Note: the PDK is modified. The flow below ran on IHP SG13G2 with a modified .lib file, in which the cells' delays, pin capacitances and power were randomly rescaled. The results are therefore not those of the original IHP SG13G2. The other PDK files (.lef, .gds, wire RC) are unchanged.

<file path="config.mk">
export PLATFORM = ihp-sg13g2
export DESIGN_NAME = vga_scan_out
export DESIGN_NICKNAME = d
export VERILOG_FILES = /design/src/rtl/vga_scan_out.sv
export SDC_FILE = /design/constraint.sdc
export NUM_CORES = 1
export LEC_CHECK = 0
export ABC_AREA = 1
export BUFFER_PORTS_ARGS = -buffer_cell sg13g2_buf_2
export CORE_UTILIZATION = 45
export CTS_CLUSTER_SIZE = 8
export DETAILED_ROUTE_END_ITERATION = 8
export LIB_FILES = /design/modified/sg13g2_stdcell_typ_1p20V_25C.lib
export PLACE_DENSITY = 0.74
export SLEW_MARGIN = 40
export SYNTH_ARGS = -nofsm -noshare
export SYNTH_HDL_FRONTEND = slang
export SYNTH_SLANG_ARGS = --single-unit
</file>
<file path="constraint.sdc">
create_clock -name clk -period 1.1 [get_ports clk]
set_input_delay 0.22 -clock clk [delete_from_list [all_inputs] [get_ports clk]]
set_output_delay 0.22 -clock clk [all_outputs]
set_load 0.05 [all_outputs]
</file>
<file path="src/rtl/vga_scan_out.sv">
// Purpose : VGA 640x480@60 scan generator (x/y, endofframe) and registered sync/colour output stage.
// Latency : hsync/vsync/video_on/RGB lag x/y by one pixel tick; endofframe is registered with x/y.
// Backpr. : none; free-running raster, and all state holds between pixel ticks.
//
// Ports:
//   clk                     system clock (pixel clock, or 2x pixel clock with VGA_SCAN_CLK_DIV2_EN)
//   reset                   synchronous active-low reset
//   ball_on/ball_rgb        ball layer flag and colour for the current x,y (combinational from x,y)
//   paddle_on/paddle_rgb    paddle layer flag and colour for the current x,y
//   x, y                    current pixel column / line
//   endofframe              high while y >= V_DISPLAY; registered so it can safely be used as a clock
//   hsync, vsync            active-low syncs
//   video_on                registered display-area flag
//   red, green, blue        pixel colour {r[2:0], g[2:0], b[1:0]}
//
// Option macro: VGA_SCAN_CLK_DIV2_EN -- divide clk by two to form the pixel tick.
module vga_scan_out #(
    parameter int         H_DISPLAY = 640,
    parameter int         H_FRONT   = 16,
    parameter int         H_SYNC    = 96,
    parameter int         H_BACK    = 48,
    parameter int         V_DISPLAY = 480,
    parameter int         V_FRONT   = 10,
    parameter int         V_SYNC    = 2,
    parameter int         V_BACK    = 33,
    parameter logic [7:0] BG_RGB    = 8'h00
) (
    input  logic       clk,
    input  logic       reset,
    input  logic       ball_on,
    input  logic [7:0] ball_rgb,
    input  logic       paddle_on,
    input  logic [7:0] paddle_rgb,
    output logic [9:0] x,
    output logic [9:0] y,
    output logic       endofframe,
    output logic       hsync,
    output logic       vsync,
    output logic       video_on,
    output logic [2:0] red,
    output logic [2:0] green,
    output logic [1:0] blue
);

    localparam int H_TOTAL = H_DISPLAY + H_FRONT + H_SYNC + H_BACK;
    localparam int V_TOTAL = V_DISPLAY + V_FRONT + V_SYNC + V_BACK;

    localparam logic [9:0] H_MAX    = 10'(H_TOTAL - 1);
    localparam logic [9:0] V_MAX    = 10'(V_TOTAL - 1);
    localparam logic [9:0] H_VIS    = 10'(H_DISPLAY);
    localparam logic [9:0] V_VIS    = 10'(V_DISPLAY);
    localparam logic [9:0] HS_START = 10'(H_DISPLAY + H_FRONT);
    localparam logic [9:0] HS_END   = 10'(H_DISPLAY + H_FRONT + H_SYNC - 1);
    localparam logic [9:0] VS_START = 10'(V_DISPLAY + V_FRONT);
    localparam logic [9:0] VS_END   = 10'(V_DISPLAY + V_FRONT + V_SYNC - 1);

    logic ptick;

`ifdef VGA_SCAN_CLK_DIV2_EN
    // Divider starts at 0 out of reset, so the first tick lands on the
    // second clock after release.
    logic div_q;

    always_ff @(posedge clk) begin
        if (!reset) begin
            div_q <= 1'b0;
        end else begin
            div_q <= ~div_q;
        end
    end

    assign ptick = div_q;
`else
    assign ptick = 1'b1;
`endif

    logic       x_wrap;
    logic [9:0] x_next;
    logic [9:0] y_next;

    always_comb begin
        x_wrap = (x == H_MAX);
        x_next = x_wrap ? 10'd0 : x + 10'd1;
        y_next = y;
        if (x_wrap) begin
            y_next = (y == V_MAX) ? 10'd0 : y + 10'd1;
        end
    end

    logic       vid_raw;
    logic       hs_raw;
    logic       vs_raw;
    logic [7:0] pix_rgb;

    always_comb begin
        vid_raw = (x < H_VIS) && (y < V_VIS);
        hs_raw  = !((x >= HS_START) && (x <= HS_END));
        vs_raw  = !((y >= VS_START) && (y <= VS_END));
        // Blanking wins over every layer; ball sits above paddle.
        if (!vid_raw) begin
            pix_rgb = 8'h00;
        end else if (ball_on) begin
            pix_rgb = ball_rgb;
        end else if (paddle_on) begin
            pix_rgb = paddle_rgb;
        end else begin
            pix_rgb = BG_RGB;
        end
    end

    always_ff @(posedge clk) begin
        if (!reset) begin
            x          <= 10'd0;
            y          <= 10'd0;
            endofframe <= 1'b0;
            hsync      <= 1'b1;
            vsync      <= 1'b1;
            video_on   <= 1'b0;
            red        <= 3'd0;
            green      <= 3'd0;
            blue       <= 2'd0;
        end else if (ptick) begin
            x          <= x_next;
            y          <= y_next;
            // Loaded from y_next so it changes on the same edge as y and
            // comes straight off a flop (no decode glitches downstream).
            endofframe <= (y_next >= V_VIS);
            hsync      <= hs_raw;
            vsync      <= vs_raw;
            video_on   <= vid_raw;
            red        <= pix_rgb[7:5];
            green      <= pix_rgb[4:2];
            blue       <= pix_rgb[1:0];
        end
    end

endmodule
</file>
<file path="ihp-sg13g2_excerpts/config.mk">
# Some lines of ihp-sg13g2/config.mk
# The design's config.mk overrides what is set with ?=.
export DONT_USE_CELLS += \
sg13g2_lgcp_1 \
sg13g2_sighold \
sg13g2_slgcp_1 \
sg13g2_dfrbp_2
export MIN_ROUTING_LAYER    ?= Metal2
export MAX_ROUTING_LAYER    ?= Metal5
</file>
<file path="ihp-sg13g2_excerpts/tech.lef">
# Some lines of ihp-sg13g2/lef/sg13g2_tech.lef
LAYER Metal2
  TYPE ROUTING ;
  DIRECTION VERTICAL ;
  PITCH 0.48 ;
  WIDTH 0.20 ;
END Metal2
LAYER Metal3
  TYPE ROUTING ;
  DIRECTION HORIZONTAL ;
  PITCH 0.42 ;
  WIDTH 0.20 ;
END Metal3
LAYER Metal4
  TYPE ROUTING ;
  DIRECTION VERTICAL ;
  PITCH 0.48 ;
  WIDTH 0.20 ;
END Metal4
LAYER Metal5
  TYPE ROUTING ;
  DIRECTION HORIZONTAL ;
  PITCH 0.42 ;
  WIDTH 0.20 ;
END Metal5
# Some lines of ihp-sg13g2/lef/sg13g2_stdcell.lef
SITE CoreSite
  CLASS CORE ;
  SIZE 0.48 BY 3.78 ;
END CoreSite
</file>
<file path="ihp-sg13g2_excerpts/setRC.tcl">
# Some lines of ihp-sg13g2/setRC.tcl
# Resistance in kohm and capacitance in pF, per um of wire. Final timing uses extracted values instead.
set_layer_rc -layer Metal2 -resistance 2.53519E-03 -capacitance 1.69121E-04
set_layer_rc -layer Metal3 -resistance 1.54329E-03 -capacitance 1.82832E-04
set_layer_rc -layer Metal4 -resistance 6.31424E-04 -capacitance 1.66454E-04
set_layer_rc -layer Metal5 -resistance 6.84051E-04 -capacitance 8.57431E-05
set_wire_rc -signal -resistance 2.07259E-03 -capacitance 1.73072E-04
set_wire_rc -clock -resistance 2.48603E-03 -capacitance 1.44812E-04
</file>
<file path="ihp-sg13g2_excerpts/modified/cells.lib">
/* modified .lib (not the original values) */
/* An excerpt, not the whole library; the values are the modified ones that the flow read. It holds,
   for a selection of cell families, the type with the most total area after synthesis (run 1). It
   also covers part of the worst setup path after layout (run 1). Some of that path's arcs have
   their delay table, with only the index points near the path's slews and loads. Further tables are
   examples, with their first few index points only. Other cells, attributes and tables are omitted.
   */
/* /design/modified/sg13g2_stdcell_typ_1p20V_25C.lib (modified) */
library (sg13g2_stdcell_typ_1p20V_25C) {
  delay_model : table_lookup;
  capacitive_load_unit (1,pf);
  leakage_power_unit : "1pW";
  time_unit : "1ns";
  voltage_unit : "1V";
  nom_voltage : 1.2;
  power_lut_template (POWER_7x7ds1) {
    variable_1 : input_transition_time;
    variable_2 : total_output_net_capacitance;
  }
  lu_table_template (TIMING_DELAY_7x7ds1) {
    variable_1 : input_net_transition;
    variable_2 : total_output_net_capacitance;
  }
  power_lut_template (passive_POWER_7x1ds1) {
    variable_1 : input_transition_time;
  }
  cell (sg13g2_a22oi_1) {
    area : 10.8486;
    cell_leakage_power : 374.936;
    pin (Y) {
      direction : "output";
      function : "!((A1*A2)+(B1*B2))";
      max_capacitance : 0.3;
      timing () {
        related_pin : "A1";
        timing_sense : negative_unate;
        timing_type : combinational;
        cell_rise (TIMING_DELAY_7x7ds1) {
          index_1 ("0.0186, 0.0966, 0.174");
          index_2 ("0.001, 0.0234, 0.039");
          values ( \
            "0.045964, 0.157717, 0.23438", \
            "0.0697238, 0.186028, 0.263007", \
            "0.0838529, 0.209592, 0.28726" \
          );
        }
      }
    }
    pin (A1) {
      direction : "input";
      capacitance : 0.00387951;
      rise_capacitance : 0.00385071;
      fall_capacitance : 0.00390831;
    }
    pin (A2) {
      direction : "input";
      capacitance : 0.00386961;
      rise_capacitance : 0.00393383;
      fall_capacitance : 0.00380541;
    }
    pin (B1) {
      direction : "input";
      capacitance : 0.00379734;
      rise_capacitance : 0.00396881;
      fall_capacitance : 0.00362587;
    }
    pin (B2) {
      direction : "input";
      capacitance : 0.00376924;
      rise_capacitance : 0.00384849;
      fall_capacitance : 0.00369;
    }
  }
  cell (sg13g2_and2_1) {
    area : 9.072;
    cell_leakage_power : 284.853;
    pin (X) {
      direction : "output";
      function : "(A*B)";
      max_capacitance : 0.3;
      timing () {
        related_pin : "A";
        timing_sense : positive_unate;
        timing_type : combinational;
        cell_rise (TIMING_DELAY_7x7ds1) {
          index_1 ("0.0186, 0.0966, 0.174");
          index_2 ("0.001, 0.0234, 0.039");
          values ( \
            "0.0775681, 0.158046, 0.209178", \
            "0.11523, 0.196847, 0.24789", \
            "0.139945, 0.222528, 0.273836" \
          );
        }
      }
    }
    pin (A) {
      direction : "input";
      capacitance : 0.00310192;
      rise_capacitance : 0.00310413;
      fall_capacitance : 0.0030997;
    }
    pin (B) {
      direction : "input";
      capacitance : 0.00309407;
      rise_capacitance : 0.00315919;
      fall_capacitance : 0.00302894;
    }
  }
  cell (sg13g2_buf_1) {
    area : 7.2576;
    cell_leakage_power : 284.618;
    pin (X) {
      direction : "output";
      function : "A";
      max_capacitance : 0.3;
    }
    pin (A) {
      direction : "input";
      capacitance : 0.00276134;
      rise_capacitance : 0.00279713;
      fall_capacitance : 0.00272554;
    }
  }
  cell (sg13g2_buf_4) {
    area : 14.5152;
    pin (X) {
      direction : "output";
      function : "A";
      max_capacitance : 1.2;
      timing () {
        related_pin : "A";
        timing_sense : positive_unate;
        timing_type : combinational;
        cell_fall (TIMING_DELAY_7x7ds1) {
          index_1 ("0.0186, 0.0966");
          index_2 ("0.001, 0.0936, 0.156");
          values ( \
            "0.0661913, 0.134245, 0.171783", \
            "0.105836, 0.174958, 0.212663" \
          );
        }
      }
    }
    pin (A) {
      direction : "input";
      capacitance : 0.00451662;
      rise_capacitance : 0.00470822;
      fall_capacitance : 0.00432503;
    }
  }
  cell (sg13g2_dfrbpq_1) {
    area : 48.9888;
    cell_leakage_power : 1245.66;
    pin (Q) {
      direction : "output";
      function : "IQ";
      max_capacitance : 0.3;
    }
    pin (CLK) {
      direction : "input";
      capacitance : 0.00254811;
      rise_capacitance : 0.0027318;
      fall_capacitance : 0.00233379;
      internal_power () {
        rise_power (passive_POWER_7x1ds1) {
          index_1 ("0.0186, 0.0966, 0.174");
          values ( \
            "0.00751182, 0.00724914, 0.00726709" \
          );
        }
      }
    }
    pin (D) {
      direction : "input";
      capacitance : 0.00130605;
      rise_capacitance : 0.00129677;
      fall_capacitance : 0.00131534;
    }
    pin (RESET_B) {
      direction : "input";
      capacitance : 0.00467973;
      rise_capacitance : 0.00468886;
      fall_capacitance : 0.00467211;
    }
    ff (IQ,IQN) {
      clear : "RESET_B'";
      clocked_on : "CLK";
      next_state : "D";
    }
  }
  cell (sg13g2_dfrbpq_2) {
    area : 50.8032;
    pin (Q) {
      direction : "output";
      function : "IQ";
      max_capacitance : 0.6;
      timing () {
        related_pin : "CLK";
        timing_sense : non_unate;
        timing_type : rising_edge;
        cell_rise (TIMING_DELAY_7x7ds1) {
          index_1 ("0.0186, 0.0966");
          index_2 ("0.001, 0.0468");
          values ( \
            "0.150731, 0.215321", \
            "0.184525, 0.249107" \
          );
        }
      }
    }
    pin (CLK) {
      direction : "input";
      capacitance : 0.00255674;
      rise_capacitance : 0.00274074;
      fall_capacitance : 0.00234205;
    }
    pin (D) {
      direction : "input";
      capacitance : 0.00130942;
      rise_capacitance : 0.00130026;
      fall_capacitance : 0.00131858;
    }
    pin (RESET_B) {
      direction : "input";
      capacitance : 0.00472026;
      rise_capacitance : 0.00472979;
      fall_capacitance : 0.00471232;
    }
    ff (IQ,IQN) {
      clear : "RESET_B'";
      clocked_on : "CLK";
      next_state : "D";
    }
  }
  cell (sg13g2_inv_1) {
    area : 5.4432;
    cell_leakage_power : 116.556;
    pin (Y) {
      direction : "output";
      function : "!(A)";
      max_capacitance : 0.3;
      timing () {
        related_pin : "A";
        timing_sense : negative_unate;
        timing_type : combinational;
        cell_fall (TIMING_DELAY_7x7ds1) {
          index_1 ("0.0186, 0.0966, 0.174");
          index_2 ("0.001, 0.0234, 0.039");
          values ( \
            "0.0246559, 0.0894638, 0.132194", \
            "0.0492084, 0.146134, 0.192798", \
            "0.0625044, 0.18835, 0.243253" \
          );
        }
      }
    }
    pin (A) {
      direction : "input";
      capacitance : 0.00349829;
      rise_capacitance : 0.00356142;
      fall_capacitance : 0.00343517;
    }
  }
  cell (sg13g2_nand2_1) {
    area : 7.2576;
    cell_leakage_power : 112.119;
    pin (Y) {
      direction : "output";
      function : "!(A*B)";
      max_capacitance : 0.3;
      internal_power () {
        related_pin : "B";
        rise_power (POWER_7x7ds1) {
          index_1 ("0.0186, 0.0966");
          index_2 ("0.001, 0.0234, 0.039");
          values ( \
            "0.00128516, 0.00138236, 0.0013661", \
            "0.00118465, 0.00129268, 0.0012961" \
          );
        }
      }
    }
    pin (A) {
      direction : "input";
      capacitance : 0.00303023;
      rise_capacitance : 0.00307402;
      fall_capacitance : 0.00298643;
    }
    pin (B) {
      direction : "input";
      capacitance : 0.00312703;
      rise_capacitance : 0.00325083;
      fall_capacitance : 0.00300321;
    }
  }
  cell (sg13g2_nand3_1) {
    area : 9.072;
    pin (Y) {
      direction : "output";
      function : "!(A*B*C)";
      max_capacitance : 0.3;
      timing () {
        related_pin : "A";
        timing_sense : negative_unate;
        timing_type : combinational;
        cell_fall (TIMING_DELAY_7x7ds1) {
          index_1 ("0.0186, 0.0966, 0.174");
          index_2 ("0.001, 0.0234");
          values ( \
            "0.0390973, 0.160416", \
            "0.0617843, 0.193202", \
            "0.0762135, 0.224573" \
          );
        }
      }
    }
    pin (A) {
      direction : "input";
      capacitance : 0.00302376;
      rise_capacitance : 0.00306153;
      fall_capacitance : 0.00298599;
    }
    pin (B) {
      direction : "input";
      capacitance : 0.00315996;
      rise_capacitance : 0.00327066;
      fall_capacitance : 0.00304927;
    }
    pin (C) {
      direction : "input";
      capacitance : 0.00312813;
      rise_capacitance : 0.00325526;
      fall_capacitance : 0.00300099;
    }
  }
  cell (sg13g2_nor2_1) {
    area : 7.2576;
    cell_leakage_power : 117.751;
    pin (Y) {
      direction : "output";
      function : "!(A+B)";
      max_capacitance : 0.3;
      internal_power () {
        related_pin : "B";
        rise_power (POWER_7x7ds1) {
          index_1 ("0.0186, 0.0966, 0.174");
          index_2 ("0.001, 0.0234, 0.039");
          values ( \
            "0.00139557, 0.0016566, 0.00165816", \
            "0.00134345, 0.00149835, 0.00152054", \
            "0.00143972, 0.00148453, 0.00149642" \
          );
        }
      }
    }
    pin (A) {
      direction : "input";
      capacitance : 0.00392248;
      rise_capacitance : 0.00388571;
      fall_capacitance : 0.00395924;
    }
    pin (B) {
      direction : "input";
      capacitance : 0.00376559;
      rise_capacitance : 0.00386067;
      fall_capacitance : 0.00367049;
    }
  }
  cell (sg13g2_nor2b_2) {
    area : 12.7008;
    pin (Y) {
      direction : "output";
      function : "!(A+!B_N)";
      max_capacitance : 0.6;
      timing () {
        related_pin : "A";
        timing_sense : negative_unate;
        timing_type : combinational;
        cell_rise (TIMING_DELAY_7x7ds1) {
          index_1 ("0.0186, 0.0966, 0.174");
          index_2 ("0.001, 0.0468");
          values ( \
            "0.0282641, 0.153565", \
            "0.0472009, 0.186064", \
            "0.0567669, 0.216956" \
          );
        }
      }
    }
    pin (A) {
      direction : "input";
      capacitance : 0.00731643;
      rise_capacitance : 0.00751809;
      fall_capacitance : 0.00711478;
    }
    pin (B_N) {
      direction : "input";
      capacitance : 0.00345781;
      rise_capacitance : 0.00351528;
      fall_capacitance : 0.00340034;
    }
  }
  cell (sg13g2_tiehi) {
    area : 7.2576;
    cell_leakage_power : 76.6473;
    pin (L_HI) {
      direction : "output";
      function : "1";
    }
  }
  cell (sg13g2_xor2_1) {
    area : 14.5152;
    cell_leakage_power : 255.047;
    pin (X) {
      direction : "output";
      function : "(A^B)";
      max_capacitance : 0.3;
      timing () {
        related_pin : "A";
        timing_sense : non_unate;
        timing_type : combinational;
        cell_rise (TIMING_DELAY_7x7ds1) {
          index_1 ("0.0186, 0.0966, 0.174");
          index_2 ("0.001, 0.0234, 0.039");
          values ( \
            "0.0610752, 0.198294, 0.292274", \
            "0.0908332, 0.232718, 0.327004", \
            "0.109044, 0.261695, 0.356771" \
          );
        }
      }
    }
    pin (A) {
      direction : "input";
      capacitance : 0.00608999;
      rise_capacitance : 0.00616247;
      fall_capacitance : 0.00601749;
    }
    pin (B) {
      direction : "input";
      capacitance : 0.00544375;
      rise_capacitance : 0.00552978;
      fall_capacitance : 0.00535772;
    }
  }
}
</file>
Results with the modified .lib:
[Word level (Yosys, flattened, before mapping)]
Index checks and enable logic that the tools add are counted.
W data, S select, Z words.
Cells by class
  $add $sub $neg: 2
  multiplexer cells: 4
  reduce and logical (&&, ||, !) cells: 7
  eq/ne operators: 2
  bitwise logic cells: 1
  magnitude comparators: 7
Operators with widths (number)
  $add A10 B1 Y10 const B: 2
  $eq A10 B10 Y1 const B: 2
  $ge A10 B9 Y1 const B: 2
  $mux W10: 2
  $mux W8: 2
  $ge A10 B10 Y1 const B: 1
  $le A10 B10 Y1 const B: 1
  $le A10 B9 Y1 const B: 1
  $lt A10 B10 Y1 const B: 1
  $lt A10 B9 Y1 const B: 1
  $logic_and A1 B1 Y1: 3
  $logic_not A1 Y1: 2
  $reduce_and A2 Y1: 1
  $reduce_or A2 Y1: 1
  $not A1 Y1: 1
Word-level totals
  input port bits: 20
  output and inout port bits: 32
  register bits after elaboration: 32
  logic and storage cells: 32

[Logic depth before layout (Yosys ltp)]
Gate-level depths: netlist (run 1).
  depth after elaboration: 4
  gate-level depth with buffers: 10
  depth with buffers taken out: 10

[Worst setup path after synthesis (run 1)]
OpenSTA, ideal clock, no wires.
  path type: flip-flop to flip-flop
  start: register x[0]
  end: register y[7]
  clock period less this slack: 1.386 ns
  stages on the path, launching flop included: 7
  path slack: -0.286 ns
  data arrival time: 1.280 ns
  data required time: 0.994 ns
  setup time: 0.106 ns
  cells stage by stage: dfrbpq_1 nand3_1 nor3_2 nand4_1 nor3_1 nand4_1 nor2b_1
Between the ends
  cells in the longest elaborated chain, start to end: 2
Ends and longest elaborated chain
  start, declared: RTL line 34  | output logic [9:0] x,
  start signal, assigned: RTL line 123  | x <= x_next;
  $eq A10 B10 Y1: RTL line 82  | x_wrap = (x == H_MAX);
  $mux W10: RTL line 85  | if (x_wrap) begin
  end signal, assigned: RTL line 124  | y <= y_next;
  end, declared: RTL line 35  | output logic [9:0] y,
Every way passes these cells.
A chain may end at the register's enable or synchronous reset.

[Final worst setup path (run 1)]
  start: register x[3]
  end: register y[9]
Same word-level chain as after synthesis.

[Use of the excerpt's cells after synthesis (run 1)]
Cells by type
  dfrbpq_1: number 32, area 1567.6 sq um
  nor2_1: number 26, area 188.7 sq um
  nand2_1: number 22, area 159.7 sq um
  inv_1: number 20, area 108.9 sq um
  a22oi_1: number 8, area 86.8 sq um
  nand3_1: number 8, area 72.6 sq um
  buf_1: number 2, area 14.5 sq um
  xor2_1: number 1, area 14.5 sq um
  nor2b_2: number 1, area 12.7 sq um
  and2_1: number 1, area 9.1 sq um
  tiehi: number 1, area 7.3 sq um
  types not in the excerpt (8): number 37, area 361.1 sq um
  all cells: number 159, area 2603.4 sq um

[Slew, load and delay along the final worst setup path (run 1)]
Loads are pin plus wire capacitance. Wire resistance can move a delay away from a plain table lookup.
Launch
  path type: flip-flop to flip-flop
  clock arrival at the launching flip-flop: 0.2289 ns
Arc by arc
  dfrbpq_2: timing arc CLK -> Q, edge in and out rise -> rise, input wire delay 0.0000 ns, input slew 0.0353 ns, fanout 3, load 0.0120 pF, cell delay 0.1735 ns, arrival at the output 0.4024 ns
  inv_1: timing arc A -> Y, edge in and out rise -> fall, input wire delay 0.0000 ns, input slew 0.0344 ns, fanout 3, load 0.0210 pF, cell delay 0.0932 ns, arrival at the output 0.4956 ns
  nor3_2: timing arc A -> Y, edge in and out fall -> rise, input wire delay 0.0002 ns, input slew 0.0898 ns, fanout 2, load 0.0094 pF, cell delay 0.1202 ns, arrival at the output 0.6160 ns
  nand4_1: timing arc D -> Y, edge in and out rise -> fall, input wire delay 0.0001 ns, input slew 0.0953 ns, fanout 1, load 0.0051 pF, cell delay 0.1260 ns, arrival at the output 0.7421 ns
  buf_4: timing arc A -> X, edge in and out fall -> fall, input wire delay 0.0000 ns, input slew 0.0871 ns, fanout 3, load 0.0201 pF, cell delay 0.1152 ns, arrival at the output 0.8573 ns
  nor2b_2: timing arc A -> Y, edge in and out fall -> rise, input wire delay 0.0002 ns, input slew 0.0333 ns, fanout 6, load 0.0247 pF, cell delay 0.0979 ns, arrival at the output 0.9554 ns
  nand3_1: timing arc A -> Y, edge in and out rise -> fall, input wire delay 0.0003 ns, input slew 0.1077 ns, fanout 2, load 0.0079 pF, cell delay 0.1053 ns, arrival at the output 1.0610 ns
  nand2b_1: timing arc B -> Y, edge in and out fall -> rise, input wire delay 0.0001 ns, input slew 0.0872 ns, fanout 1, load 0.0041 pF, cell delay 0.0535 ns, arrival at the output 1.1145 ns
  nand3_1: timing arc A -> Y, edge in and out rise -> fall, input wire delay 0.0000 ns, input slew 0.0391 ns, fanout 2, load 0.0080 pF, cell delay 0.0839 ns, arrival at the output 1.1984 ns
  inv_1: timing arc A -> Y, edge in and out fall -> rise, input wire delay 0.0001 ns, input slew 0.0807 ns, fanout 1, load 0.0017 pF, cell delay 0.0479 ns, arrival at the output 1.2464 ns
At the end point
  data arrival time: 1.2464 ns
  data required time: 1.2285 ns
  path slack: -0.0179 ns

Results with the modified .lib:
==> flow_summary_export.csv, run 1 <==
group,metric,value,unit
power,vdd_ir_drop_max,6564,uV
route,wirelength_metal2,2756,um
cells_and_area,area_delta_synth_final,42.58,%
synthesis,netlist-cell-type-count,19,
clock_tree,clk_pin_slew,0.04,ns
clock_tree,clock_path_buffers,2,
clock_tree,cts_buffers,9,
cells_and_area,diodes,0,
floorplanning,dieWidth,111.1,um
cells_and_area,drive_gt1_share,28.93,%
critical_path,arrival,1.25,ns
global_routing,use_metal2,15.70,%
power,p_leak,210.4,nW
timing,layout_setup_ws,-0.01794,ns
critical_path,cp-end-kind,"flip-flop",
critical_path,cp_max_fo,6,
route,remaining_drc_errors,0,
floorplanning,dieArea,0.01234,mm^2
timing,setup_viol,3,
synthesis,yosysWarnings,1,
floorplanning,pin_count,52,
critical_path,slowest_stage,"dfrbpq_2",
timing,rsz0062_at_grt,"yes",
critical_path,path_cells,"inv_1 -> nor3_2 -> nand4_1 -> buf_4 -> nor2b_2 -> nand3_1 -> nand2b_1 -> nand3_1 -> inv_1",
floorplanning,start_util,48.11,%
route,wl_metal4,118,um
timing,worst_pin_slew,0.3123,ns
min_path,min_to,"blue[0]$_SDFF_PN0_",
route,drt_iter0_markers,77,
clock_tree,cts_tree,"built",
global_routing,grt.busiest_layer,"Metal2",
route,avgRoutedWirePerCell,17.98,um
min_path,min-delay-start,"paddle_rgb[0]",
timing,skew,0.01107,ns
critical_path,crit_family,"simple AND/OR/NAND/NOR gates",
floorplanning,std_cell_rows,19,
status,violations,"negative setup slack",
critical_path,crit_path_start,"x[3]$_SDFF_PP0_",
timing,fmax,894.5,MHz
synthesis,netlist_area,0.002604,mm^2
timing,report.final.slew_viol_count,0,
clock_tree,insertion_delay,0.24,ns
synthesis,ys_seq_area_share,60.22,%
synthesis,synthCells,159,
floorplanning,die_y,111.1,um
clock_tree,root_buffer,"buf_4",
critical_path,reg2reg_from,"x[3]$_SDFF_PP0_",
route,routed-wl-metal3,2159,um
route,routed_via_density,4.689,
cells_and_area,fin_nets,295,
critical_path,worstSetupPathType,"flip-flop to flip-flop",
route,firstDrtPassIters,4,
critical_path,max_stage_delay,0.17,ns
cells_and_area,layout_common_cells,"buf_2, tiehi, buf_1",
status,status,"finished with violations",
synthesis,ys_seq_elements,32,
global_routing,first_global_vias,1309,
cells_and_area,final_common_cell,"buf_2",
synthesis,synth_area_per_cell,16.38,um^2
route,antenna_left,0,
clock_tree,cts.sinks,32,
timing,fin_crit_sh,101.6,%
timing,hold_slack,0.1688,ns
place,post-dp-hpwl,4072,um
place,io_buffers,51,
clock_tree,htree_num_levels,3,
global_routing,metal3_usage,8.913,%
critical_path,path_buf_inv,3,
critical_path,start_kind,"flip-flop",
power,power.total,0.001800,W
place,gp_congestion,0.5687,
min_path,holdPathStages,3,
global_routing,grt_pass1_wl,7956,um
timing,period_needed,1.118,ns
timing,hold_violations,0,
route,wl,5034,um
min_path,min_path_type,"primary input to flip-flop",
floorplanning,taps,0,
critical_path,reg2reg_slack,-0.02,ns
route,vias,1313,
floorplanning,core,0.005412,mm^2
critical_path,required,1.23,ns
power,p_per_area,485.0,mW/mm^2
global_routing,grt_max_degree,9,
timing,slew_headroom,87.55,%
global_routing,grt_use_metal4,0,%
flow_run,max_cap_violations,0,
critical_path,r2r_cells,9,
global_routing,grtUsageTotal,5.935,%
global_routing,grt_overflow,0,
cells_and_area,nFillCells,264,
timing,drv_fanout,0,
critical_path,rr_endpoint,"y[9]$_SDFF_PN0_",
global_routing,antenna_found_initial,0,
## state kept, by name, indices dropped and copies added (netlist names)
signal      count
green           3
video_on        1
vsync           1
x              10
y              10
endofframe      1
hsync           1
blue            2
red             3
## report_power, final
group / total, W / switching [W] / internal (W)
logic: 0.000137 / 0.0000995 / 0.0000372
registers: 0.00109 / 0.00000497 / 0.00108
clock network: 0.000578 / 0.000286 / 0.000292
total: 0.00180 / 0.000390 / 0.00141
## kinds of logic (layout without fill, tap and decap cells)
kind of cell / count (synthesis) / in the layout / share of synthesized area [%]
buffers and inverters: 22 / 112 / 4.739
other: 1 / 32 / 0.2788
and+or+nand+nor: 87 / 87 / 28.09
DFF: 32 / 32 / 60.22
xor gates and xnor gates: 1 / 1 / 0.5576
AOI/OAI and AO/OA: 16 / 16 / 6.122
## repair_timing
| item | 4_1_cts | 5_1_grt |
|---|---|---|
| hold buffers | 0 | 0 |
| gates cloned | 0 | 0 |
| setup buffers | 3 | 1 |
| setup endpoints to repair | 5 | 18 |
| resized for setup | 0 | 11 |
| pin swaps | 2 | 3 |
## routing by layer
layer / vias to the layer above / part of all wire, %
Metal3: 18 / 43
Metal2: 532 / 55
Metal5: - / 0
Metal1: 763 / -
Metal4: 0 / 2.3
## how the worst max path moves through the flow
stage | end | slack, ns | cells past startpoint
6_report | y[9]$_SDFF_PN0_ | -0.02 | 9
5_1_grt | y[9]$_SDFF_PN0_ | -0.12 | 9
4_1_cts | y[7]$_SDFF_PN0_ | -0.02 | 9
3_5_place_dp | y[7]$_SDFF_PN0_ | -0.06 | 8
3_3_place_gp | y[9]$_SDFF_PN0_ | -0.03 | 8
2_1_floorplan | y[9]$_SDFF_PN0_ | -0.22 | 8
## synth_stat cells (all sizes together)
| cell | count | area (um^2) |
|---|---|---|
| nand2b | 3 | 27.22 |
| nand4 | 7 | 76.20 |
| buf | 2 | 14.52 |
| nand3 | 8 | 72.58 |
| and2 | 1 | 9.072 |
| nor2 | 26 | 188.7 |
| xor2 | 1 | 14.52 |
| tiehi | 1 | 7.258 |
| nor2b | 4 | 39.92 |
| nand2 | 22 | 159.7 |
| nor4 | 1 | 10.89 |
| a22oi | 8 | 86.79 |
| inv | 20 | 108.9 |
| nor3 | 14 | 134.3 |
| dfrbpq | 32 | 1568 |
| a21oi | 8 | 72.58 |
| nand3b | 1 | 12.70 |
## metrics by stage
stage | worst slack, ns | cells | TNS (ns) | util [%] | cell area (um^2)
2_1_floorplan | -0.2204 | 190 | -1.192 | - | 2845
3_3_place_gp | -0.02598 | 260 | -0.05236 | 63.79 | 3453
3_5_place_dp | -0.06120 | 260 | -0.1937 | 63.79 | 3453
4_1_cts | -0.01982 | 279 | -0.03487 | 67.68 | 3663
5_1_grt | -0.1250 | 280 | -0.5548 | 68.59 | 3712
6_report | -0.01794 | 280 | -0.04366 | 68.59 | 3712
## tightest hold or removal path: stages
cell and delay (ns):
buf_2 0.06, a22oi_1 0.06, nor2_1 0.04
## layout make-up
type | count | area [um^2] | share of cell area, %
flip-flops and latches | 32 | 1577 | 42.47
repair buffers | 76 | 662.3 | 17.84
multi-input cells | 104 | 948.9 | 25.56
tie cells | 32 | 232.2 | 6.256
inverters | 20 | 110.7 | 2.981
clock buffers | 16 | 181.4 | 4.888
No activity file was read; power rests on OpenSTA's default activity.
==> run 2, diff against run 1 <==
- GPL_TIMING_DRIVEN: unset -> 0
Results with the modified .lib:
==> run 2 against run 1 <==
The run still ends with negative setup slack unresolved; clock skew shrank 0.0068 ns; non-clock buffer count down 7; total power down 0.15%; register-to-register slack got worse by 0.097 ns; count of clock-buffer cells in the layout stayed put; worst hold slack about the same; combinational power is essentially flat; wire length increased by 2.8%; global-route usage is 0.059 points lower; core utilization down 1.3 points; critical endpoint unchanged; largest cell class unchanged.
==> flow_summary_export.csv, run 2 (same netlist as run 1, synthesis figures left out) <==
group,metric,value,unit
clock_tree,insertion_delay,0.24,ns
global_routing,grt_max_degree,9,
critical_path,path_cells,"nand3_1 -> nor3_2 -> nand4_1 -> nor2b_2 -> nand3_1 -> nand2b_1 -> nand3_1 -> inv_1",
cells_and_area,fin_nets,288,
global_routing,grt_overflow,0,
critical_path,slowest_stage,"nand4_1",
power,p_int,0.001410,W
min_path,min_path_type,"primary input to flip-flop",
global_routing,grt_pass1_wl,7797,um
timing,skew,0.004314,ns
power,p_per_area,493.4,mW/mm^2
global_routing,first_global_vias,1347,
power,swShare,21.58,%
critical_path,required,1.24,ns
cells_and_area,largest_registers,"x (10), y (10)",
floorplanning,core,0.005412,mm^2
clock_tree,cts.sinks,32,
global_routing,grtUsageTotal,5.876,%
min_path,min_to,"red[1]$_SDFF_PN0_",
min_path,min-delay-start,"paddle_rgb[6]",
clock_tree,clk_pin_slew,0.04,ns
timing,drv_fanout,0,
cells_and_area,area_delta_synth_final,39.93,%
clock_tree,root_buffer,"buf_4",
place,gp_congestion,0.5665,
route,routed_via_density,4.890,
place,io_buffers,50,
critical_path,arrival,1.35,ns
cells_and_area,final_common_cell,"buf_2",
timing,report.final.slew_viol_count,0,
critical_path,reg2reg_slack,-0.11,ns
critical_path,max_stage_delay,0.21,ns
timing,period_needed,1.214,ns
route,antenna_left,0,
cells_and_area,diodes,0,
timing,worst_pin_slew,0.3268,ns
clock_tree,cts_tree,"built",
floorplanning,std_cell_rows,19,
timing,rsz0062_at_grt,"yes",
cells_and_area,stdcell_area,0.003643,mm^2
place,pre_cts_ws,-0.3285,ns
timing,setup_viol,8,
floorplanning,pin_count,52,
power,p_clk_share,32.0,%
clock_tree,cts_buffers,9,
status,violations,"negative setup slack",
route,avgRoutedWirePerCell,18.96,um
timing,hold_violations,0,
floorplanning,taps,0,
flow_run,max_cap_violations,0,
floorplanning,die_y,111.1,um
critical_path,cp-end-kind,"flip-flop",
cells_and_area,drive_gt1_share,29.30,%
global_routing,antenna_found_initial,0,
route,firstDrtPassIters,4,
power,pwr-share-seq,60.4,%
floorplanning,start_util,48.11,%
min_path,holdPathStages,3,
clock_tree,clock_path_buffers,2,
status,status,"finished with violations",
route,vias,1335,
timing,hold_slack,0.1684,ns
critical_path,worstSetupPathType,"flip-flop to flip-flop",
timing,fin_crit_sh,110.4,%
place,post-dp-hpwl,3842,um
place,placed_area,0.003320,mm^2
critical_path,start_kind,"flip-flop",
route,remaining_drc_errors,0,
timing,slew_headroom,86.97,%
critical_path,cpMostUsedCell,"nand3_1",
floorplanning,dieWidth,111.1,um
timing,layout_setup_ws,-0.1145,ns
cells_and_area,layout_common_cells,"buf_2, tiehi, nor2_1, buf_1, dfrbpq_1",
clock_tree,cts-hold-fix-buffers,0,
power,power_switching,0.0003879,W
cells_and_area,fin_cells,273,
route,wl,5176,um
critical_path,rr_endpoint,"y[9]$_SDFF_PN0_",
timing,fin_tns_setup,-0.5430,ns
floorplanning,dieArea,0.01234,mm^2
route,drt_iter0_markers,75,
critical_path,cp_max_fo,7,
critical_path,r2r_cells,8,
critical_path,reg2reg_from,"x[1]$_SDFF_PP0_",
power,comb_power_share,7.5,%
power,p_leak,210.8,nW
clock_tree,htree_num_levels,3,
place,post-place-cells,243,
timing,fmax,823.4,MHz
power,vdd_ir_drop_max,4303,uV
[run 2: changes by cell type in the layout (fill, tap and decap cells not counted), moves of 2 or more]
cell | previous run | this run
buf_1 | 28 | 24
dfrbpq_1 | 27 | 24
dfrbpq_2 | 5 | 8
buf_4 | 11 | 9
nand2_1 | 19 | 21
nand2_2 | 3 | 1
[run 2: how the worst max path moves through the flow]
stage,depth (start not counted),from,end
after CTS,7,x[0]$_SDFF_PP0_,y[7]$_SDFF_PN0_
after global routing,8,x[1]$_SDFF_PP0_,y[9]$_SDFF_PN0_
after detailed placement,8,x[0]$_SDFF_PP0_,y[9]$_SDFF_PN0_
after floorplan,8,x[0]$_SDFF_PP0_,y[9]$_SDFF_PN0_
final,8,x[1]$_SDFF_PP0_,y[9]$_SDFF_PN0_
after global placement,8,x[0]$_SDFF_PP0_,y[9]$_SDFF_PN0_
[run 2: repair_timing]
| item | in CTS | in global routing |
|---|---|---|
| setup buffers | 13 | 5 |
| pin swaps | 7 | 10 |
| gates cloned | 0 | 0 |
| resized for setup | 10 | 3 |
| setup endpoints to repair | 10 | 26 |
[run 2: critical path, delay by kind of cell (launching register included)]
kind | cells | cell delay, ns
buffers and inverters | 1 | 0.05
flip-flops | 1 | 0.17
AND/OR/NAND/NOR | 7 | 0.89
[run 2: per-stage QoR]
step / power, W / utilization, %
after floorplan: 0.001180 / -
after global placement: 0.001226 / 60.95
after detailed placement: 0.001229 / 61.35
after CTS: 0.001811 / 66.88
after global routing: 0.001876 / 67.31
final: 0.001798 / 67.31
[run 2: final cells by class]
class,count,area (um^2)
buffer,2,14.52
clock buffer,16,181.4
fill,281,1769
inverter,20,112.5
multi-input combinational,104,939.9
sequential,32,1582
tie,32,232.2
timing repair buffer,67,580.6
[run 2: routing by layer]
layer	wire (um)	global-route usage, %
Metal5	0	0
Metal4	176	0
Metal3	2237	9.380
Metal2	2762	14.80
[run 2: power by group through the flow]
stage | sequential [W] | clock (W) | combinational, W
after detailed placement | 0.00110 | 0 | 0.000128
final | 0.00109 | 0.000576 | 0.000135
after floorplan | 0.00114 | 0 | 0.0000396
after CTS | 0.00109 | 0.000591 | 0.000134
after global routing | 0.00109 | 0.000640 | 0.000149
after global placement | 0.00110 | 0 | 0.000125
==> run 3, diff against run 2 <==
- CORE_MARGIN: unset -> 24
- RECOVER_POWER: unset -> 25
Results with the modified .lib:
==> run 3 against run 2 <==
The flow still finishes with violations (negative setup slack); critical path depth is 1 lower; non-clock buffer count is 6 higher; design area is 1.1% higher; count of clock-buffer cells in the layout stayed put; setup slack hardly changed; clock power is 1% lower; combinational power hardly changed; register-to-register slack hardly changed; sequential cell count stayed put; global-route usage is 0.78 points lower; largest power group unchanged.
==> flow_summary_export.csv, run 3 (same netlist as run 1, synthesis figures left out) <==
group,metric,value,unit
global_routing,grt_overflow,0,
timing,worst_pin_slew,0.3222,ns
place,post-dp-hpwl,4271,um
power,p_clk_share,31.8,%
clock_tree,htree_num_levels,3,
timing,setup_viol,8,
cells_and_area,final_common_cell,"buf_2",
power,comb_power_share,7.6,%
clock_tree,clock_path_buffers,2,
route,wl_metal4,157,um
route,avgRoutedWirePerCell,20.41,um
critical_path,required,1.24,ns
timing,report.final.slew_viol_count,0,
floorplanning,pin_count,52,
route,routed_via_density,4.878,
floorplanning,std_cell_rows,19,
timing,fin_crit_sh,110.4,%
route,firstDrtPassIters,4,
clock_tree,cts_tree,"built",
timing,skew,0.007292,ns
power,p_leak,207.7,nW
global_routing,grt_pass1_wl,8474,um
power,pwr-share-seq,60.7,%
clock_tree,clk_pin_slew,0.04,ns
critical_path,max_stage_delay,0.20,ns
route,remaining_drc_errors,0,
clock_tree,cts.sinks,32,
route,wirelength_metal2,3186,um
cells_and_area,stdcell_area,0.003683,mm^2
floorplanning,die_y,124.1,um
route,routed-wl-metal3,2349,um
timing,layout_setup_ws,-0.1146,ns
timing,fmax,823.3,MHz
place,placed_area,0.003320,mm^2
critical_path,start_kind,"flip-flop",
critical_path,worstSetupPathType,"flip-flop to flip-flop",
floorplanning,core,0.005447,mm^2
timing,hold_violations,0,
clock_tree,cts_buffers,9,
timing,hold_slack,0.1686,ns
place,gp_congestion,0.5678,
timing,drv_fanout,0,
power,power_switching,0.0003830,W
global_routing,grt_max_degree,9,
status,violations,"negative setup slack",
global_routing,first_global_vias,1289,
cells_and_area,layout_common_cells,"buf_2, buf_1, tiehi",
power,swShare,21.39,%
min_path,holdPathStages,3,
cells_and_area,diodes,0,
cells_and_area,drive_gt1_share,25.45,%
critical_path,slowest_stage,"nand4_1",
timing,fin_tns_setup,-0.4911,ns
critical_path,cp-end-kind,"flip-flop",
global_routing,grtUsageTotal,5.100,%
route,wl,5694,um
critical_path,arrival,1.35,ns
timing,period_needed,1.215,ns
power,p_int,0.001407,W
clock_tree,cts-hold-fix-buffers,0,
global_routing,antenna_found_initial,0,
flow_run,max_cap_violations,0,
floorplanning,start_util,47.80,%
cells_and_area,area_delta_synth_final,41.46,%
clock_tree,root_buffer,"buf_4",
route,vias,1361,
cells_and_area,largest_registers,"x (10), y (10)",
critical_path,path_cells,"nand3_1 -> nor3_2 -> nand4_1 -> buf_1 -> nor3_2 -> nand4_1 -> nor2b_1",
status,status,"finished with violations",
floorplanning,dieArea,0.01539,mm^2
route,drt_iter0_markers,74,
floorplanning,taps,0,
critical_path,cp_max_fo,3,
floorplanning,dieWidth,124.1,um
timing,slew_headroom,87.15,%
clock_tree,insertion_delay,0.24,ns
critical_path,r2r_cells,7,
timing,rsz0062_at_grt,"yes",
cells_and_area,fin_nets,294,
power,p_per_area,486.1,mW/mm^2
min_path,min_path_type,"primary input to flip-flop",
place,io_buffers,50,
route,antenna_left,0,
power,vdd_ir_drop_max,4956,uV
run 3: cell types whose count changed in the layout (fill, tap and decap cells not counted), sizes merged:
| cell | before | now |
|---|---|---|
| buf | 85 | 91 |
run 3: layout make-up:
class / count / area, um^2
plain buffers: 2 / 14.52
clock buffers: 16 / 181.4
fillers: 290 / 1764
inverters: 20 / 114.3
multi-input cells: 104 / 936.2
flip-flops and latches: 32 / 1580
tie cells: 32 / 232.2
repair buffers: 73 / 624.2
run 3: path summary, 6_finish.rpt:
path	from	to	slack, ns
worst min register to register	y[6]$_SDFF_PN0_	y[6]$_SDFF_PN0_	0.30
worst max register to register	x[0]$_SDFF_PP0_	y[7]$_SDFF_PN0_	-0.11
worst max-delay path	x[0]$_SDFF_PP0_	y[7]$_SDFF_PN0_	-0.11
worst min-delay path	paddle_rgb[7]	red[2]$_SDFF_PN0_	0.17
run 3: power groups by stage:
stage	registers [W]	clock network, W	logic [W]
floorplan	0.00114	0	0.0000396
global placement	0.00110	0	0.000126
detailed placement	0.00110	0	0.000129
CTS	0.00109	0.000585	0.000136
global route	0.00109	0.000633	0.000148
finish	0.00109	0.000568	0.000135
run 3: metal layers:
layer   GRT usage (%)  part of all wire (%)  vias up
Metal1              -                     -      757
Metal2          13.62                    56      569
Metal3          7.502                    41       35
Metal4              0                   2.8        0
Metal5              0                     0        -
run 3: repair_timing:
action,CTS,global route
pin swaps,5,8
setup buffers,15,12
gates resized for setup,7,8
setup endpoints to repair,10,27
hold endpoints to repair,0,0
run 3: worst max-delay path, delay by kind of cell (launching register included):
family	cells	cell delay (ns)
buffers and inverters	1	0.14
AND/OR/NAND/NOR	6	0.81
flip-flops	1	0.17
run 3: stage by stage:
stage / worst slack (ns) / cells / total power [W] / utilization [%]
finish: -0.1146 / 279 / 0.001790 / 67.62
global route: -0.2287 / 279 / 0.001867 / 67.62
CTS: -0.07255 / 273 / 0.001807 / 66.62
detailed placement: -0.3401 / 243 / 0.001230 / 60.96
global placement: -0.3109 / 240 / 0.001226 / 60.56
floorplan: -0.2204 / 190 / 0.001180 / -
